## config.mk

```make
export PLATFORM = asap7
export DESIGN_NAME = ring_stop_buffered
export DESIGN_NICKNAME = d
export VERILOG_FILES = /design/src/rtl/ring_stop_buffered_pkg.sv /design/src/rtl/ring_eject_fifo.sv /design/src/rtl/ring_stop_buffered.sv
export SDC_FILE = /design/constraint.sdc
export NUM_CORES = 1
export LEC_CHECK = 0
export ABC_AREA = 1
export BUFFER_PORTS_ARGS = -buffer_cell BUFx4_ASAP7_75t_R
export CAP_MARGIN = 30
export CORE_UTILIZATION = 57
export CORNER = BC
export CTS_CLUSTER_SIZE = 30
export DETAILED_ROUTE_END_ITERATION = 6
export HOLD_SLACK_MARGIN = 8.0
export PLACE_DENSITY_LB_ADDON = 0.12
export SKIP_LAST_GASP = 1
export SYNTH_ARGS = -nofsm -noshare
export SYNTH_HDL_FRONTEND = slang
export SYNTH_SLANG_ARGS = --single-unit
```

## constraint.sdc

```tcl
# times in ps, capacitances in fF
create_clock -name clk -period 287 [get_ports clk]
set_input_delay 43.05 -clock clk [delete_from_list [all_inputs] [get_ports clk]]
set_output_delay 43.05 -clock clk [all_outputs]
set_load 1 [all_outputs]
```

## src/rtl/ring_stop_buffered_pkg.sv

```systemverilog
// rtl/ring_stop_buffered_pkg.sv - shared defaults and types for the buffered ring stop
// Purpose: default parameter values and the output-slot selection type.
// Ports: none (package).
package ring_stop_buffered_pkg;

  localparam int DEF_FLIT_W    = 144;
  localparam int DEF_ID_W      = 4;
  localparam int DEF_VALID_BIT = 12;
  localparam int DEF_MY_ID     = 0;
  localparam int DEF_EJ_DEPTH  = 4;
  localparam int DEF_CNT_W     = 16;

  // What the outgoing ring slot carries next cycle.
  typedef enum logic [1:0] {
    SLOT_EMPTY = 2'd0,
    SLOT_FWD   = 2'd1,
    SLOT_INJ   = 2'd2
  } slot_sel_e;

endpackage

```

## src/rtl/ring_eject_fifo.sv

```systemverilog
// rtl/ring_eject_fifo.sv - synchronous ejection FIFO for the ring stop
// Purpose: holds flits ejected at this node until the sink can take them.
// Ports: clk, rst (sync, active-high), wr_en/wr_data (tail write),
//        rd_en/rd_data (head pop, rd_data is always the head),
//        count/full/empty (occupancy status).
module ring_eject_fifo #(
  parameter int W     = 144,
  parameter int DEPTH = 4
) (
  input  logic                       clk,
  input  logic                       rst,
  input  logic                       wr_en,
  input  logic [W-1:0]               wr_data,
  input  logic                       rd_en,
  output logic [W-1:0]               rd_data,
  output logic [$clog2(DEPTH):0]     count,
  output logic                       full,
  output logic                       empty
);

  localparam int AW = $clog2(DEPTH);
  localparam int CW = AW + 1;

  logic [W-1:0]  mem [DEPTH];
  logic [AW-1:0] wr_ptr;
  logic [AW-1:0] rd_ptr;
  logic          do_wr;
  logic          do_rd;

  assign full    = (count == CW'(DEPTH));
  assign empty   = (count == '0);
  assign do_rd   = rd_en & ~empty;
  // A pop in the same cycle frees the slot the write lands in.
  assign do_wr   = wr_en & (~full | do_rd);
  assign rd_data = mem[rd_ptr];

  always_ff @(posedge clk) begin
    if (do_wr) mem[wr_ptr] <= wr_data;
  end

  always_ff @(posedge clk) begin
    if (rst) begin
      wr_ptr <= '0;
      rd_ptr <= '0;
      count  <= '0;
    end else begin
      if (do_wr) wr_ptr <= wr_ptr + 1'b1;
      if (do_rd) rd_ptr <= rd_ptr + 1'b1;
      count <= count + CW'(do_wr) - CW'(do_rd);
    end
  end

endmodule

```

## src/rtl/ring_stop_buffered.sv

```systemverilog
// rtl/ring_stop_buffered.sv - one buffered hop of a unidirectional ring
// Purpose: registers the ring flit, ejects flits for MY_ID into a FIFO,
//          deflects them when the FIFO is full, injects into free slots.
// Ports: clk, rst (sync, active-high); port_in/port_out ring flits;
//        inj/accept local injection; eject/push/bfull ejection sink;
//        defl_cnt saturating deflection count.
module ring_stop_buffered
  import ring_stop_buffered_pkg::*;
#(
  parameter int FLIT_W    = DEF_FLIT_W,
  parameter int ID_W      = DEF_ID_W,
  parameter int VALID_BIT = DEF_VALID_BIT,
  parameter int MY_ID     = DEF_MY_ID,
  parameter int EJ_DEPTH  = DEF_EJ_DEPTH,
  parameter int CNT_W     = DEF_CNT_W
) (
  input  logic              clk,
  input  logic              rst,
  input  logic [FLIT_W-1:0] port_in,
  input  logic [FLIT_W-1:0] inj,
  input  logic              bfull,
  output logic [FLIT_W-1:0] port_out,
  output logic              accept,
  output logic [FLIT_W-1:0] eject,
  output logic              push,
  output logic [CNT_W-1:0]  defl_cnt
);

  localparam int CW = $clog2(EJ_DEPTH) + 1;

  logic              in_v;
  logic              local_hit;
  logic              wr_ok;
  logic              written;
  logic              deflect;
  logic              slot_free;
  logic [FLIT_W-1:0] head;
  logic [CW-1:0]     ej_count;
  logic              ej_full_unused;
  logic              ej_empty;
  slot_sel_e         slot_sel;

  assign in_v      = port_in[VALID_BIT];
  assign local_hit = in_v & (port_in[ID_W-1:0] == ID_W'(MY_ID));

  assign push  = ~rst & ~ej_empty & ~bfull;
  assign eject = push ? head : '0;

  // Room exists below depth, or at depth when the head leaves this cycle.
  assign wr_ok     = (ej_count < CW'(EJ_DEPTH)) | push;
  assign written   = ~rst & local_hit & wr_ok;
  assign deflect   = ~rst & local_hit & ~wr_ok;
  assign slot_free = ~in_v | written;
  assign accept    = ~rst & inj[VALID_BIT] & slot_free;

  ring_eject_fifo #(
    .W     (FLIT_W),
    .DEPTH (EJ_DEPTH)
  ) u_fifo (
    .clk     (clk),
    .rst     (rst),
    .wr_en   (written),
    .wr_data (port_in),
    .rd_en   (push),
    .rd_data (head),
    .count   (ej_count),
    .full    (ej_full_unused),
    .empty   (ej_empty)
  );

  always_comb begin
    slot_sel = SLOT_EMPTY;
    if (accept)                slot_sel = SLOT_INJ;
    else if (in_v & ~written)  slot_sel = SLOT_FWD;
  end

  always_ff @(posedge clk) begin
    if (rst) begin
      port_out <= '0;
      defl_cnt <= '0;
    end else begin
      case (slot_sel)
        SLOT_INJ: port_out <= inj;
        SLOT_FWD: port_out <= port_in;
        default:  port_out <= '0;
      endcase
      if (deflect && (defl_cnt != {CNT_W{1'b1}}))
        defl_cnt <= defl_cnt + 1'b1;
    end
  end

endmodule

```

==> results of run 1 <==
## power by group through the flow
stage | logic [W] | registers, W | clock network, W
2_1_floorplan | 0.00103 | 0.00460 | 0
3_3_place_gp | 0.00141 | 0.00462 | 0
3_5_place_dp | 0.00142 | 0.00462 | 0
4_1_cts | 0.00166 | 0.00449 | 0.00297
5_1_grt | 0.00176 | 0.00449 | 0.00308
6_report | 0.00170 | 0.00448 | 0.00297
## flip-flops by register name (all words and copies together) (netlist names), named ones only
register,count
defl_cnt,16
port_out,144
u_fifo.count,3
u_fifo.mem,576
u_fifo.rd_ptr,2
u_fifo.wr_ptr,2
## kinds of logic after synthesis
family / synth area share (%)
simple gates: 17.6
buf+inv: 6.72
flops: 45.8
fa+ha+maj: 0.0707
compound gates: 29.6
xor+xnor: 0.237
## layout by cell type (no fill, tap or decap), types with 2 or more instances in the layout
cell / count
NOR2x1: 326
NAND3x1: 2
INVx2: 3
NAND2x1: 590
BUFx4f: 99
BUFx4: 526
INVx4: 2
OA21x2: 282
BUFx8: 8
AO21x1: 856
INVx8: 2
INVx1: 180
OR2x2: 3
AND3x1: 3
NAND2x2: 3
AOI21x1: 302
AND3x4: 2
XOR2x2: 6
AND2x2: 3
BUFx6f: 67
INVx3: 11
AND2x4: 2
BUFx24: 4
BUFx2: 790
BUFx12f: 34
BUFx3: 91
AO21x2: 2
DFFHQNx3: 2
BUFx16f: 39
OAI21x1: 10
INVx6: 2
BUFx12: 4
DFFHQNx1: 743
NOR3x1: 2
## layer usage
| metal | track usage (%) | vias to the layer above | wire length [um] |
|---|---|---|---|
| M7 | 0 | - | 0 |
| M6 | 0 | 0 | 0 |
| M5 | 3.41 | 4 | 460 |
| M4 | 4.55 | 441 | 1550 |
| M3 | 30.5 | 2642 | 6040 |
| M2 | 34.6 | 20300 | 4450 |
| M1 | - | 14600 | - |
## final cells by class
type,count,area (um2)
Clock buffer,57,15.7
Clock inverter,13,1.24
Inverter,186,8.43
Tap cell,266,7.76
Timing Repair Buffer,1605,150
Multi-Input combinational cell,2402,225
Timing Repair inverter,2,0.204
Sequential cell,745,217
Fill cell,3728,198
## through the flow
stage	hold slack, ps	total power, W	cells	setup TNS (ps)	util, %
6_report	12.9	0.00915	5276	-2007	76.0
5_1_grt	8.70	0.00933	5276	-3736	76.0
4_1_cts	8.08	0.00912	5234	-2354	75.1
3_5_place_dp	34.1	0.00603	4341	0	65.1
3_3_place_gp	34.3	0.00602	4341	0	65.1
2_1_floorplan	33.1	0.00563	3621	0	-
## what timing repair did
item / in CTS / in global routing
pin swaps: 59 / 39
hold buffers: 789 / 0
setup endpoints to repair: 145 / 145
hold endpoints to repair: 712 / 0
gates cloned: 12 / 22
setup buffers: 22 / 22
gates resized for setup: 126 / 94
## path summary, 6_finish.rpt
path	startpoint	endpoint	slack [ps]	cells after the start
hold / removal	port_in[133]	u_fifo.mem[0][133]	13	4
setup / recovery	register	eject[93]	-24	6
hold reg to reg	u_fifo.mem[1][12]	u_fifo.mem[1][12]	34	1
setup reg to reg	u_fifo.count[2]	port_out[93]	10	12
## critical path, stage by stage (launching register included)
cell	delay, ps
DFFHQNx3	56
BUFx12f	20
BUFx4	38
AO21x1	18
AO21x1	17
AOI21x1	12
BUFx4f	16
==> results_tabular.tex, run 1 <==
\begin{tabular}{lr}
\hline
Metric & Value \\
\hline
\multicolumn{2}{l}{\textbf{Synth}} \\
\quad Most common library cells after synthesis & AO21x1, DFFHQNx1, NAND2x1 \\
\quad Mean instance size in the synthesized netlist & 0.131 um2 \\
\quad Synth cell types & 28 \\
\quad Number of synthesized register bits & 745 \\
\quad Cell count after synthesis & 3621 \\
\quad Area share of the leading cell type in the synthesized netlist & 45.8\% \\
\quad Main flop type after synthesis & DFFHQNx1 \\
\quad Yosys warning count & 1 \\
\quad Library cell with the largest summed area after synthesis & DFFHQNx1 \\
\quad Sequential element share of the synthesized area & 45.8\% \\
\quad Synth top area cells & DFFHQNx1, AO21x1, NAND2x1 \\
\quad Most frequently used cell type in the post-synthesis netlist & AO21x1 \\
\quad Post-synth ARST share & 0\% \\
\quad Post-synth net total & 3913 \\
\quad Post-Synthesis Cell Area & 474 um2 \\
\multicolumn{2}{l}{\textbf{Worst setup path}} \\
\quad Worst setup EP type & primary output \\
\quad Crit Path Max Fanout & 13 \\
\quad Critical path launch point type & register \\
\quad Arrival time at the worst endpoint & 268 ps \\
\quad Critical path class & register to primary output \\
\quad Required time of the critical path & 244 ps \\
\multicolumn{2}{l}{\textbf{Timing}} \\
\quad Setup repair after global routing missed its margin & true \\
\quad Upper clock frequency limit & 3220 MHz \\
\quad Final period utilization & 108\% \\
\quad Slew of the pin with the lowest slew margin & 130 ps \\
\quad Number of hold violations in the final report & 0 \\
\quad Time the final worst path needs with I/O delays and setup & 311 ps \\
\quad Post-Route Skew & 7.37 ps \\
\quad Final count of negative-setup-slack endpoints & 144 \\
\quad Worst slew margin & 59.3\% \\
\quad Pins Over Slew Limit & 0 \\
\quad Crit path setup slack, layout & -23.6 ps \\
\multicolumn{2}{l}{\textbf{Detailed routing}} \\
\quad Post-detailed-route via-to-cell ratio & 7.20 \\
\quad Total number of vias & 38000 \\
\quad Detail-routed net length per standard cell & 2.37 um \\
\quad Number of routed nets with antenna violations & 0 \\
\quad Residual DRC count & 0 \\
\quad Sum of routed wire length over all layers & 12500 um \\
\quad Number of DRC markers in iteration 0 & 718 \\
\quad Number of detailed-route iterations in the first pass & 4 \\
\multicolumn{2}{l}{\textbf{GRT}} \\
\quad Maximum number of pins on one net before global-route repair & 57 \\
\quad Global Route Usage Sum & 15.0\% \\
\quad Gr ovfl total & 0 \\
\quad Wire length of the first global-routing pass & 18600 um \\
\quad Number of global-route vias before repair & 34600 \\
\multicolumn{2}{l}{\textbf{Die}} \\
\quad Full die area & 951 um2 \\
\quad Initial Utilization & 57.5\% \\
\quad Number of top-level pins & 597 \\
\quad Horizontal die dimension & 30.8 um \\
\quad Core area & 824 um2 \\
\quad Die height & 30.8 um \\
\quad Number of placement rows & 106 \\
\multicolumn{2}{l}{\textbf{Pwr}} \\
\quad Cell Int Power & 0.00687 W \\
\quad Maximum resistive drop on vdd & 6.07 mV \\
\quad Power per cell area & 14600 nW/um2 \\
\quad Relative contribution of sequential cells to total power & 49.0\% \\
\quad Leakage component of the power & 436 nW \\
\quad Clock Power Share & 32.4\% \\
\quad Switching portion of total power & 24.9\% \\
\quad Switching power & 0.00228 W \\
\quad Combinational cell fraction of total power & 18.6\% \\
\multicolumn{2}{l}{\textbf{Placed design}} \\
\quad Pre-CTS setup slack & 17.6 ps \\
\quad Cell area after placement & 536 um2 \\
\quad Quantity of I/O buffers inserted on ports & 596 \\
\quad Last weighted congestion value of the routability-driven placer & 0.568 \\
\quad Detailed placer's ending HPWL & 7540 um \\
\multicolumn{2}{l}{\textbf{Min path}} \\
\quad Hold/Removal Path Class & input pin to register \\
\multicolumn{2}{l}{\textbf{Run status}} \\
\quad Outcome & finished with violations \\
\quad Failing checks & negative setup slack \\
\multicolumn{2}{l}{\textbf{Clocking}} \\
\quad Clock root cell & BUFx8 \\
\quad Clock buffer count from CTS & 39 \\
\quad Largest buffer count on any clock path & 3 \\
\quad Source-to-sink clock delay at the later pin of the worst-skew pair & 73 ps \\
\quad H-tree depth reported by CTS & 2 \\
\quad CTS tree & done \\
\quad Clk slew on worst S/H paths & 23 ps \\
\quad Clock sink count & 745 \\
\multicolumn{2}{l}{\textbf{Cells and area}} \\
\quad Fraction of final layout cells sized beyond drive strength 1 & 39.8\% \\
\quad Inserted Diodes & 0 \\
\quad Synth-to-layout area growth & 32.1\% \\
\quad Finished layout cell area & 626 um2 \\
\quad Net count, final & 5273 \\
\multicolumn{2}{l}{\textbf{Run}} \\
\quad Max cap viols & 0 \\
\hline
\end{tabular}
Power figures use the tool's default switching activity.
==> run 2: changes to the inputs <==
--- a/config.mk
+++ b/config.mk
@@ -8,7 +8,7 @@
 export ABC_AREA = 1
 export BUFFER_PORTS_ARGS = -buffer_cell BUFx4_ASAP7_75t_R
 export CAP_MARGIN = 30
-export CORE_UTILIZATION = 57
+export CORE_UTILIZATION = 30
 export CORNER = BC
 export CTS_CLUSTER_SIZE = 30
 export DETAILED_ROUTE_END_ITERATION = 6
==> results_tabular.tex, run 2 (synthesized netlist as in run 1, its figures left out) <==
\begin{tabular}{lr}
\hline
Metric & Value \\
\hline
\multicolumn{2}{l}{\textbf{Placed design}} \\
\quad Last weighted congestion value of the routability-driven placer & 0.552 (-2.8\%) \\
\quad Quantity of I/O buffers inserted on ports & 596 (unchanged) \\
\quad Detailed placer's ending HPWL & 9260 um (+23\%) \\
\quad Number of placed instances, taps included & 4450 (+2.5\%) \\
\quad Cell area after placement & 541 um2 (+0.91\%) \\
\multicolumn{2}{l}{\textbf{Die}} \\
\quad Initial Utilization & 30.3\% (-27 points) \\
\quad Number of placement rows & 146 (+38\%) \\
\quad Die height & 41.7 um (+35\%) \\
\quad Full die area & 1740 um2 (+83\%) \\
\quad Horizontal die dimension & 41.7 um (+35\%) \\
\quad Number of top-level pins & 597 (unchanged) \\
\quad Core area & 1560 um2 (+90\%) \\
\multicolumn{2}{l}{\textbf{Timing}} \\
\quad Final count of negative-setup-slack endpoints & 144 (unchanged) \\
\quad Upper clock frequency limit & 3130 MHz (-2.8\%) \\
\quad Total Negative Setup Slacks & -3716 ps (-1710 ps) \\
\quad Pins Over Slew Limit & 0 (unchanged) \\
\quad Crit path setup slack, layout & -32.4 ps (-8.81 ps) \\
\quad Setup repair after global routing missed its margin & true \\
\quad Time the final worst path needs with I/O delays and setup & 319 ps (+8.81 ps) \\
\quad Final period utilization & 111\% (+3.1 points) \\
\quad Worst slew margin & 47.8\% (-11 points) \\
\quad Post-Route Skew & 8.45 ps (+1.08 ps) \\
\quad Number of hold violations in the final report & 0 (unchanged) \\
\quad Slew of the pin with the lowest slew margin & 167 ps (+36.7 ps) \\
\multicolumn{2}{l}{\textbf{Worst setup path}} \\
\quad Depth of the worst register-to-register path & 12 (unchanged) \\
\quad Worst-path cell with the longest stage delay & DFFHQNx3 \\
\quad Required time of the critical path & 244 ps (about the same) \\
\quad Worst setup EP type & primary output \\
\quad Worst path cell trace & BUFx12f > BUFx4 > AO21x1 > AO21x1 > AOI21x1 > BUFx4 \\
\quad Arrival time at the worst endpoint & 276 ps (+9 ps) \\
\quad Largest stage delay, worst path & 68 ps (+13 ps) \\
\quad Critical path launch point type & register \\
\quad Crit Path Max Fanout & 18 (+5) \\
\quad Critical path class & register to primary output \\
\multicolumn{2}{l}{\textbf{Clocking}} \\
\quad Largest buffer count on any clock path & 3 (unchanged) \\
\quad H-tree depth reported by CTS & 2 (unchanged) \\
\quad Source-to-sink clock delay at the later pin of the worst-skew pair & 78 ps (+5 ps) \\
\quad CTS tree & done \\
\quad Clock root cell & BUFx8 \\
\quad Clock sink count & 745 (unchanged) \\
\quad Clk slew on worst S/H paths & 13 ps (-10 ps) \\
\quad Clock buffer count from CTS & 43 (+10\%) \\
\multicolumn{2}{l}{\textbf{Pwr}} \\
\quad Power per cell area & 14400 nW/um2 (-1.5\%) \\
\quad Relative contribution of sequential cells to total power & 47.8\% (-1.2 points) \\
\quad Switching portion of total power & 25.0\% (+0.081 points) \\
\quad Combinational cell fraction of total power & 19.2\% (+0.6 points) \\
\quad Cell Int Power & 0.00704 W (+2.5\%) \\
\quad Maximum resistive drop on vdd & 5.46 mV (-10\%) \\
\quad Leakage component of the power & 463 nW (+6.2\%) \\
\quad Switching power & 0.00235 W (+2.9\%) \\
\quad Clock Power Share & 33.1\% (+0.7 points) \\
\multicolumn{2}{l}{\textbf{GRT}} \\
\quad Global Route Usage Sum & 9.62\% (-5.3 points) \\
\quad Wire length of the first global-routing pass & 21000 um (+13\%) \\
\quad M4 track utilization from global routing & 3.00\% (-1.5 points) \\
\quad Grt peak-use layer & M2 \\
\quad Gr ovfl total & 0 (unchanged) \\
\quad Maximum number of pins on one net before global-route repair & 65 (+14\%) \\
\quad M3 usage in global routing & 18.7\% (-12 points) \\
\quad Number of global-route vias before repair & 34900 (+0.79\%) \\
\quad M2 capacity usage during global routing & 23.3\% (-11 points) \\
\multicolumn{2}{l}{\textbf{Min path}} \\
\quad Hold/Removal Path Class & input pin to register \\
\quad Instance count along the most critical hold path & 5 (+1) \\
\multicolumn{2}{l}{\textbf{Run status}} \\
\quad Outcome & finished with violations \\
\quad Failing checks & negative setup slack \\
\multicolumn{2}{l}{\textbf{Cells and area}} \\
\quad Largest register FFs & 576 (unchanged) \\
\quad Inserted Diodes & 0 (unchanged) \\
\quad Most flop-heavy register & u\_fifo.mem \\
\quad Registers with the highest flip-flop counts & u\_fifo.mem x576, port\_out x144, defl\_cnt x16 \\
\quad Fraction of final layout cells sized beyond drive strength 1 & 43.0\% (+3.2 points) \\
\quad Most frequent standard cell in the layout excluding fill and tap cells & BUFx2 \\
\quad Top library cells by usage in the layout, fill and taps aside & BUFx2, AO21x1, DFFHQNx1 \\
\quad Finished layout cell area & 652 um2 (+4.1\%) \\
\quad Net count, final & 5553 (+5.3\%) \\
\quad Synth-to-layout area growth & 37.5\% \\
\quad Count of non-filler cells in the finished layout & 5655 (+7.2\%) \\
\multicolumn{2}{l}{\textbf{Detailed routing}} \\
\quad Number of detailed-route iterations in the first pass & 4 (unchanged) \\
\quad Total number of vias & 38300 (+0.77\%) \\
\quad Sum of routed wire length over all layers & 14900 um (+19\%) \\
\quad Residual DRC count & 0 (unchanged) \\
\quad Detail-routed net length per standard cell & 2.64 um (+11\%) \\
\quad Number of DRC markers in iteration 0 & 579 (-19\%) \\
\quad Post-detailed-route via-to-cell ratio & 6.77 (-6.0\%) \\
\quad Number of routed nets with antenna violations & 0 (unchanged) \\
\multicolumn{2}{l}{\textbf{Run}} \\
\quad Max cap viols & 0 (unchanged) \\
\hline
\end{tabular}
==> run 2: cell count changes in the layout (fill, tap and decap cells not counted), moves of 2 or more <==
cell,previous run,this run
BUFx4f,99,49
BUFx12,4,6
BUFx3,91,104
BUFx12f,34,39
BUFx16f,39,45
BUFx4,526,563
INVx3,11,4
BUFx2,790,1060
==> run 2: final cells by class <==
| cell class | instances | area (um2) |
|---|---|---|
| Clock buffer | 68 | 17.0 |
| Clock inverter | 5 | 0.656 |
| Fill cell | 7911 | 913 |
| Inverter | 186 | 8.43 |
| Multi-Input combinational cell | 2403 | 225 |
| Sequential cell | 745 | 217 |
| Tap cell | 366 | 10.7 |
| Timing Repair Buffer | 1880 | 172 |
| Timing Repair inverter | 2 | 0.204 |
==> run 2: power by group through the flow <==
stage	Combinational [W]	Clock [W]	Sequential [W]
after floorplan	0.00103	0	0.00460
after global placement	0.00144	0	0.00462
after detailed placement	0.00144	0	0.00462
after CTS	0.00174	0.00315	0.00449
after global routing	0.00188	0.00326	0.00449
final	0.00180	0.00310	0.00448
==> run 2: repair_timing <==
item / CTS / global route
pin swaps: 3 / 41
setup endpoints to repair: 146 / 146
cloned: 13 / 21
resized for setup: 74 / 106
setup buffers: 20 / 31
hold buffers: 912 / 138
endpoints found under the hold margin: 713 / 257
==> run 2: metrics by stage <==
| stage | hold WS [ps] | setup slack, ps | total power [W] | utilization [%] |
|---|---|---|---|---|
| floorplan | 33.1 | 59.6 | 0.00563 | - |
| global placement | 34.1 | 8.46 | 0.00606 | 34.6 |
| detailed placement | 34.0 | 8.37 | 0.00606 | 34.6 |
| CTS | -19.7 | -33.8 | 0.00938 | 40.4 |
| global route | 8.12 | -45.8 | 0.00964 | 41.7 |
| finish | 13.2 | -32.4 | 0.00939 | 41.7 |
==> run 2: path summary, 6_finish.rpt <==
| path | from | to | slack [ps] |
|---|---|---|---|
| min reg2reg | u_fifo.mem[1][12] | u_fifo.mem[1][12] | 34 |
| min | port_in[85] | port_out[85] | 13 |
| max reg2reg | u_fifo.count[2] | u_fifo.mem[1][55] | 6 |
| max | register | eject[11] | -32 |
==> run 2: per-layer routing <==
layer | share of wire (%) | wire, um
M4 | 7.3 | 1090
M7 | 0 | 0
M6 | 0 | 0
M5 | 3.2 | 482
M2 | 44 | 6520
M3 | 46 | 6820
==> run 2: worst max-delay path, delay by kind of cell (launching register included) <==
| family | cells | cell delay, ps |
|---|---|---|
| buffers and inverters | 3 | 75 |
| AO/OA/AOI/OAI | 3 | 48 |
| flip-flops | 1 | 68 |
==> run 3: changes to the inputs <==
--- a/config.mk
+++ b/config.mk
@@ -13,8 +13,11 @@
 export CTS_CLUSTER_SIZE = 30
 export DETAILED_ROUTE_END_ITERATION = 6
 export HOLD_SLACK_MARGIN = 8.0
+export MAX_ROUTING_LAYER = M5
 export PLACE_DENSITY_LB_ADDON = 0.12
 export SKIP_LAST_GASP = 1
 export SYNTH_ARGS = -nofsm -noshare
 export SYNTH_HDL_FRONTEND = slang
+export SYNTH_HIERARCHICAL = 1
+export SYNTH_MINIMUM_KEEP_SIZE = 0
 export SYNTH_SLANG_ARGS = --single-unit
==> results_tabular.tex, run 3 <==
\begin{tabular}{lr}
\hline
Metric & Value \\
\hline
\multicolumn{2}{l}{\textbf{Run status}} \\
\quad Outcome & finished with violations \\
\quad Failing checks & negative setup slack \\
\multicolumn{2}{l}{\textbf{Worst setup path}} \\
\quad Worst flop-to-flop path startpoint & u\_fifo/count[1] \\
\quad Worst path buffer plus inverter count & 2 (-1) \\
\quad Worst-path cell with the longest stage delay & DFFHQNx2 \\
\quad Largest stage delay, worst path & 49 ps (-20 ps) \\
\quad Crit Path Max Fanout & 51 (+33) \\
\quad Depth of the worst register-to-register path & 18 (+6) \\
\quad Total stage count of the critical path & 6 (unchanged) \\
\quad Worst setup EP type & primary output \\
\quad Worst path cell trace & NAND2x2 > NOR2x1 > NOR2x2 > BUFx6f > AND3x1 > BUFx4 \\
\quad Required time of the critical path & 244 ps (about the same) \\
\quad Family with the most delay on the worst path & simple AND/OR/NAND/NOR gates \\
\quad Critical path launch point type & register \\
\quad Reg2reg end & u\_fifo/mem[3][20] \\
\quad Arrival time at the worst endpoint & 295 ps (+18 ps) \\
\quad Internal reg-to-reg setup slack & -12 ps (-18 ps) \\
\quad Critical path class & register to primary output \\
\multicolumn{2}{l}{\textbf{Timing}} \\
\quad Upper clock frequency limit & 2960 MHz (-5.4\%) \\
\quad Worst slew margin & 19.1\% (-29 points) \\
\quad Pins Over Slew Limit & 0 (unchanged) \\
\quad Final count of negative-setup-slack endpoints & 436 (+200\%) \\
\quad Final period utilization & 118\% (+6.4 points) \\
\quad Number of hold violations in the final report & 0 (unchanged) \\
\quad Crit path setup slack, layout & -50.8 ps (-18.4 ps) \\
\quad Time the final worst path needs with I/O delays and setup & 338 ps (+18.4 ps) \\
\quad Slew of the pin with the lowest slew margin & 259 ps (+91.8 ps) \\
\quad Post-Route Skew & 13.0 ps (+4.57 ps) \\
\quad Setup repair after global routing missed its margin & true \\
\multicolumn{2}{l}{\textbf{Clocking}} \\
\quad Clk slew on worst S/H paths & 22 ps (+9 ps) \\
\quad Source-to-sink clock delay at the later pin of the worst-skew pair & 81 ps (+4 ps) \\
\quad Clock root cell & BUFx8 \\
\quad H-tree depth reported by CTS & 2 (unchanged) \\
\quad Largest buffer count on any clock path & 3 (unchanged) \\
\quad CTS tree & done \\
\quad Clock sink count & 745 (unchanged) \\
\quad Clock buffer count from CTS & 43 (unchanged) \\
\multicolumn{2}{l}{\textbf{Pwr}} \\
\quad Power per cell area & 13400 nW/um2 (-6.8\%) \\
\quad Combinational cell fraction of total power & 17.2\% (-2.0 points) \\
\quad Maximum resistive drop on vdd & 6.81 mV (+25\%) \\
\quad Switching portion of total power & 24.1\% (-0.85 points) \\
\quad Leakage component of the power & 559 nW (+21\%) \\
\quad Switching power & 0.00222 W (-5.3\%) \\
\quad Relative contribution of sequential cells to total power & 47.4\% (-0.4 points) \\
\quad Clock Power Share & 35.4\% (+2.3 points) \\
\quad Cell Int Power & 0.00698 W (-0.87\%) \\
\multicolumn{2}{l}{\textbf{Cells and area}} \\
\quad Net count, final & 5653 (+1.8\%) \\
\quad Inserted Diodes & 0 (unchanged) \\
\quad Finished layout cell area & 686 um2 (+5.2\%) \\
\quad Synth-to-layout area growth & 40.1\% \\
\quad Most flop-heavy register & u\_fifo/mem \\
\quad Top library cells by usage in the layout, fill and taps aside & BUFx2, DFFHQNx1, OA21x2 \\
\quad Most frequent standard cell in the layout excluding fill and tap cells & BUFx2 \\
\quad Fraction of final layout cells sized beyond drive strength 1 & 51.4\% (+8.4 points) \\
\quad Number of filler instances in the final layout & 7986 (+0.95\%) \\
\quad Registers with the highest flip-flop counts & u\_fifo/mem x576, port\_out x144, defl\_cnt x16 \\
\quad Largest register FFs & 576 (unchanged) \\
\multicolumn{2}{l}{\textbf{Detailed routing}} \\
\quad Total number of vias & 40300 (+5.3\%) \\
\quad Detail-routed net length per standard cell & 2.80 um (+6.4\%) \\
\quad Residual DRC count & 0 (unchanged) \\
\quad Number of DRC markers in iteration 0 & 610 (+5.4\%) \\
\quad Number of routed nets with antenna violations & 0 (unchanged) \\
\quad Number of detailed-route iterations in the first pass & 4 (unchanged) \\
\quad Post-detailed-route via-to-cell ratio & 6.99 (+3.2\%) \\
\quad Sum of routed wire length over all layers & 16200 um (+8.5\%) \\
\multicolumn{2}{l}{\textbf{Synth}} \\
\quad Mean instance size in the synthesized netlist & 0.128 um2 (-2.5\%) \\
\quad Post-synth net total & 4131 (+5.6\%) \\
\quad Cell count after synthesis & 3839 (+6.0\%) \\
\quad Post-Synthesis Cell Area & 490 um2 (+3.3\%) \\
\quad Yosys warning count & 33 (+32) \\
\multicolumn{2}{l}{\textbf{Placed design}} \\
\quad Pre-CTS setup slack & -1.36 ps (-9.73 ps) \\
\quad Detailed placer's ending HPWL & 9880 um (+6.7\%) \\
\quad Quantity of I/O buffers inserted on ports & 596 (unchanged) \\
\quad Cell area after placement & 565 um2 (+4.4\%) \\
\quad Last weighted congestion value of the routability-driven placer & 0.591 (+7.0\%) \\
\multicolumn{2}{l}{\textbf{GRT}} \\
\quad Gr ovfl total & 0 (unchanged) \\
\quad Wire length of the first global-routing pass & 21900 um (+4.5\%) \\
\quad Maximum number of pins on one net before global-route repair & 65 (unchanged) \\
\quad Number of global-route vias before repair & 36600 (+5.0\%) \\
\quad Global Route Usage Sum & 12.7\% (+3.0 points) \\
\multicolumn{2}{l}{\textbf{Die}} \\
\quad Horizontal die dimension & 42.4 um (+1.6\%) \\
\quad Number of placement rows & 149 (+2.1\%) \\
\quad Core area & 1620 um2 (+3.7\%) \\
\quad Die height & 42.4 um (+1.6\%) \\
\quad Number of top-level pins & 597 (unchanged) \\
\quad Initial Utilization & 30.2\% (-0.11 points) \\
\quad Full die area & 1800 um2 (+3.2\%) \\
\multicolumn{2}{l}{\textbf{Min path}} \\
\quad Instance count along the most critical hold path & 5 (unchanged) \\
\quad Hold EP & port\_out[25] \\
\quad Beginning of the worst hold path & inj[25] \\
\quad Hold/Removal Path Class & input pin to register \\
\multicolumn{2}{l}{\textbf{Run}} \\
\quad Max cap viols & 0 (unchanged) \\
\hline
\end{tabular}
## run 3: power groups by stage
stage	Sequential [W]	Combinational (W)	Clock, W
2_1_floorplan	0.00447	0.000917	0
3_3_place_gp	0.00448	0.00130	0
3_5_place_dp	0.00448	0.00130	0
4_1_cts	0.00435	0.00155	0.00330
5_1_grt	0.00437	0.00165	0.00341
6_report	0.00436	0.00159	0.00326
## run 3: final cells by class
cell class                      count  area, um2  share of cell area (%)
Inverter                          186       8.44                    1.23
Multi-Input combinational cell   2578        246                    35.8
Sequential cell                   745        217                    31.7
Clock buffer                       70       18.1                    2.63
Tap cell                          373       10.9                    1.59
Clock inverter                      9      0.729                   0.106
Timing Repair Buffer             1807        185                    26.9
## run 3: worst max-delay path by stage
stage / from / end / slack (ps)
2_1_floorplan: u_fifo/count[1] / u_fifo/mem[2][127] / 0.02
3_3_place_gp: u_fifo/count[1] / u_fifo/mem[0][62] / -0.1
3_5_place_dp: u_fifo/count[1] / u_fifo/mem[0][59] / -1
4_1_cts: register / eject[52] / -57
5_1_grt: u_fifo/count[1] / eject[118] / -67
6_report: u_fifo/count[1] / eject[88] / -51
## run 3: what timing repair did
| item | in CTS | in global routing |
|---|---|---|
| hold endpoints to repair | 728 | 0 |
| setup buffers | 18 | 80 |
| pin swaps | 10 | 109 |
| setup endpoints to repair | 162 | 821 |
| hold buffers | 792 | 0 |
| resized for setup | 91 | 442 |
| cloned | 13 | 65 |
## run 3: worst reg2reg max path: cells and delay by family, from the launching register on
kind	cells	stage delay (ps)
AOI/OAI and AO/OA	3	38
buffers and inverters	9	122
DFF	1	49
and+or+nand+nor	6	79
## run 3: routing by layer
metal / share of wire [%] / global-route usage, % / routed length, um
M3: 46 / 18.9 / 7410
M7: 0 / - / 0
M6: 0 / - / 0
M2: 45 / 24.0 / 7250
M4: 6.4 / 2.71 / 1040
M5: 2.9 / 1.91 / 474
## run 3: per-stage QoR
step	total power (W)	cells	util, %	hold slack [ps]	TNS [ps]
floorplan	0.00539	3839	-	35.2	0
global placement	0.00578	4723	34.8	36.6	-0.256
detailed placement	0.00578	4723	34.8	36.8	-7.48
CTS	0.00919	5625	40.0	8.20	-10357
global route	0.00942	5768	42.3	9.79	-14987
finish	0.00920	5768	42.3	17.4	-7479
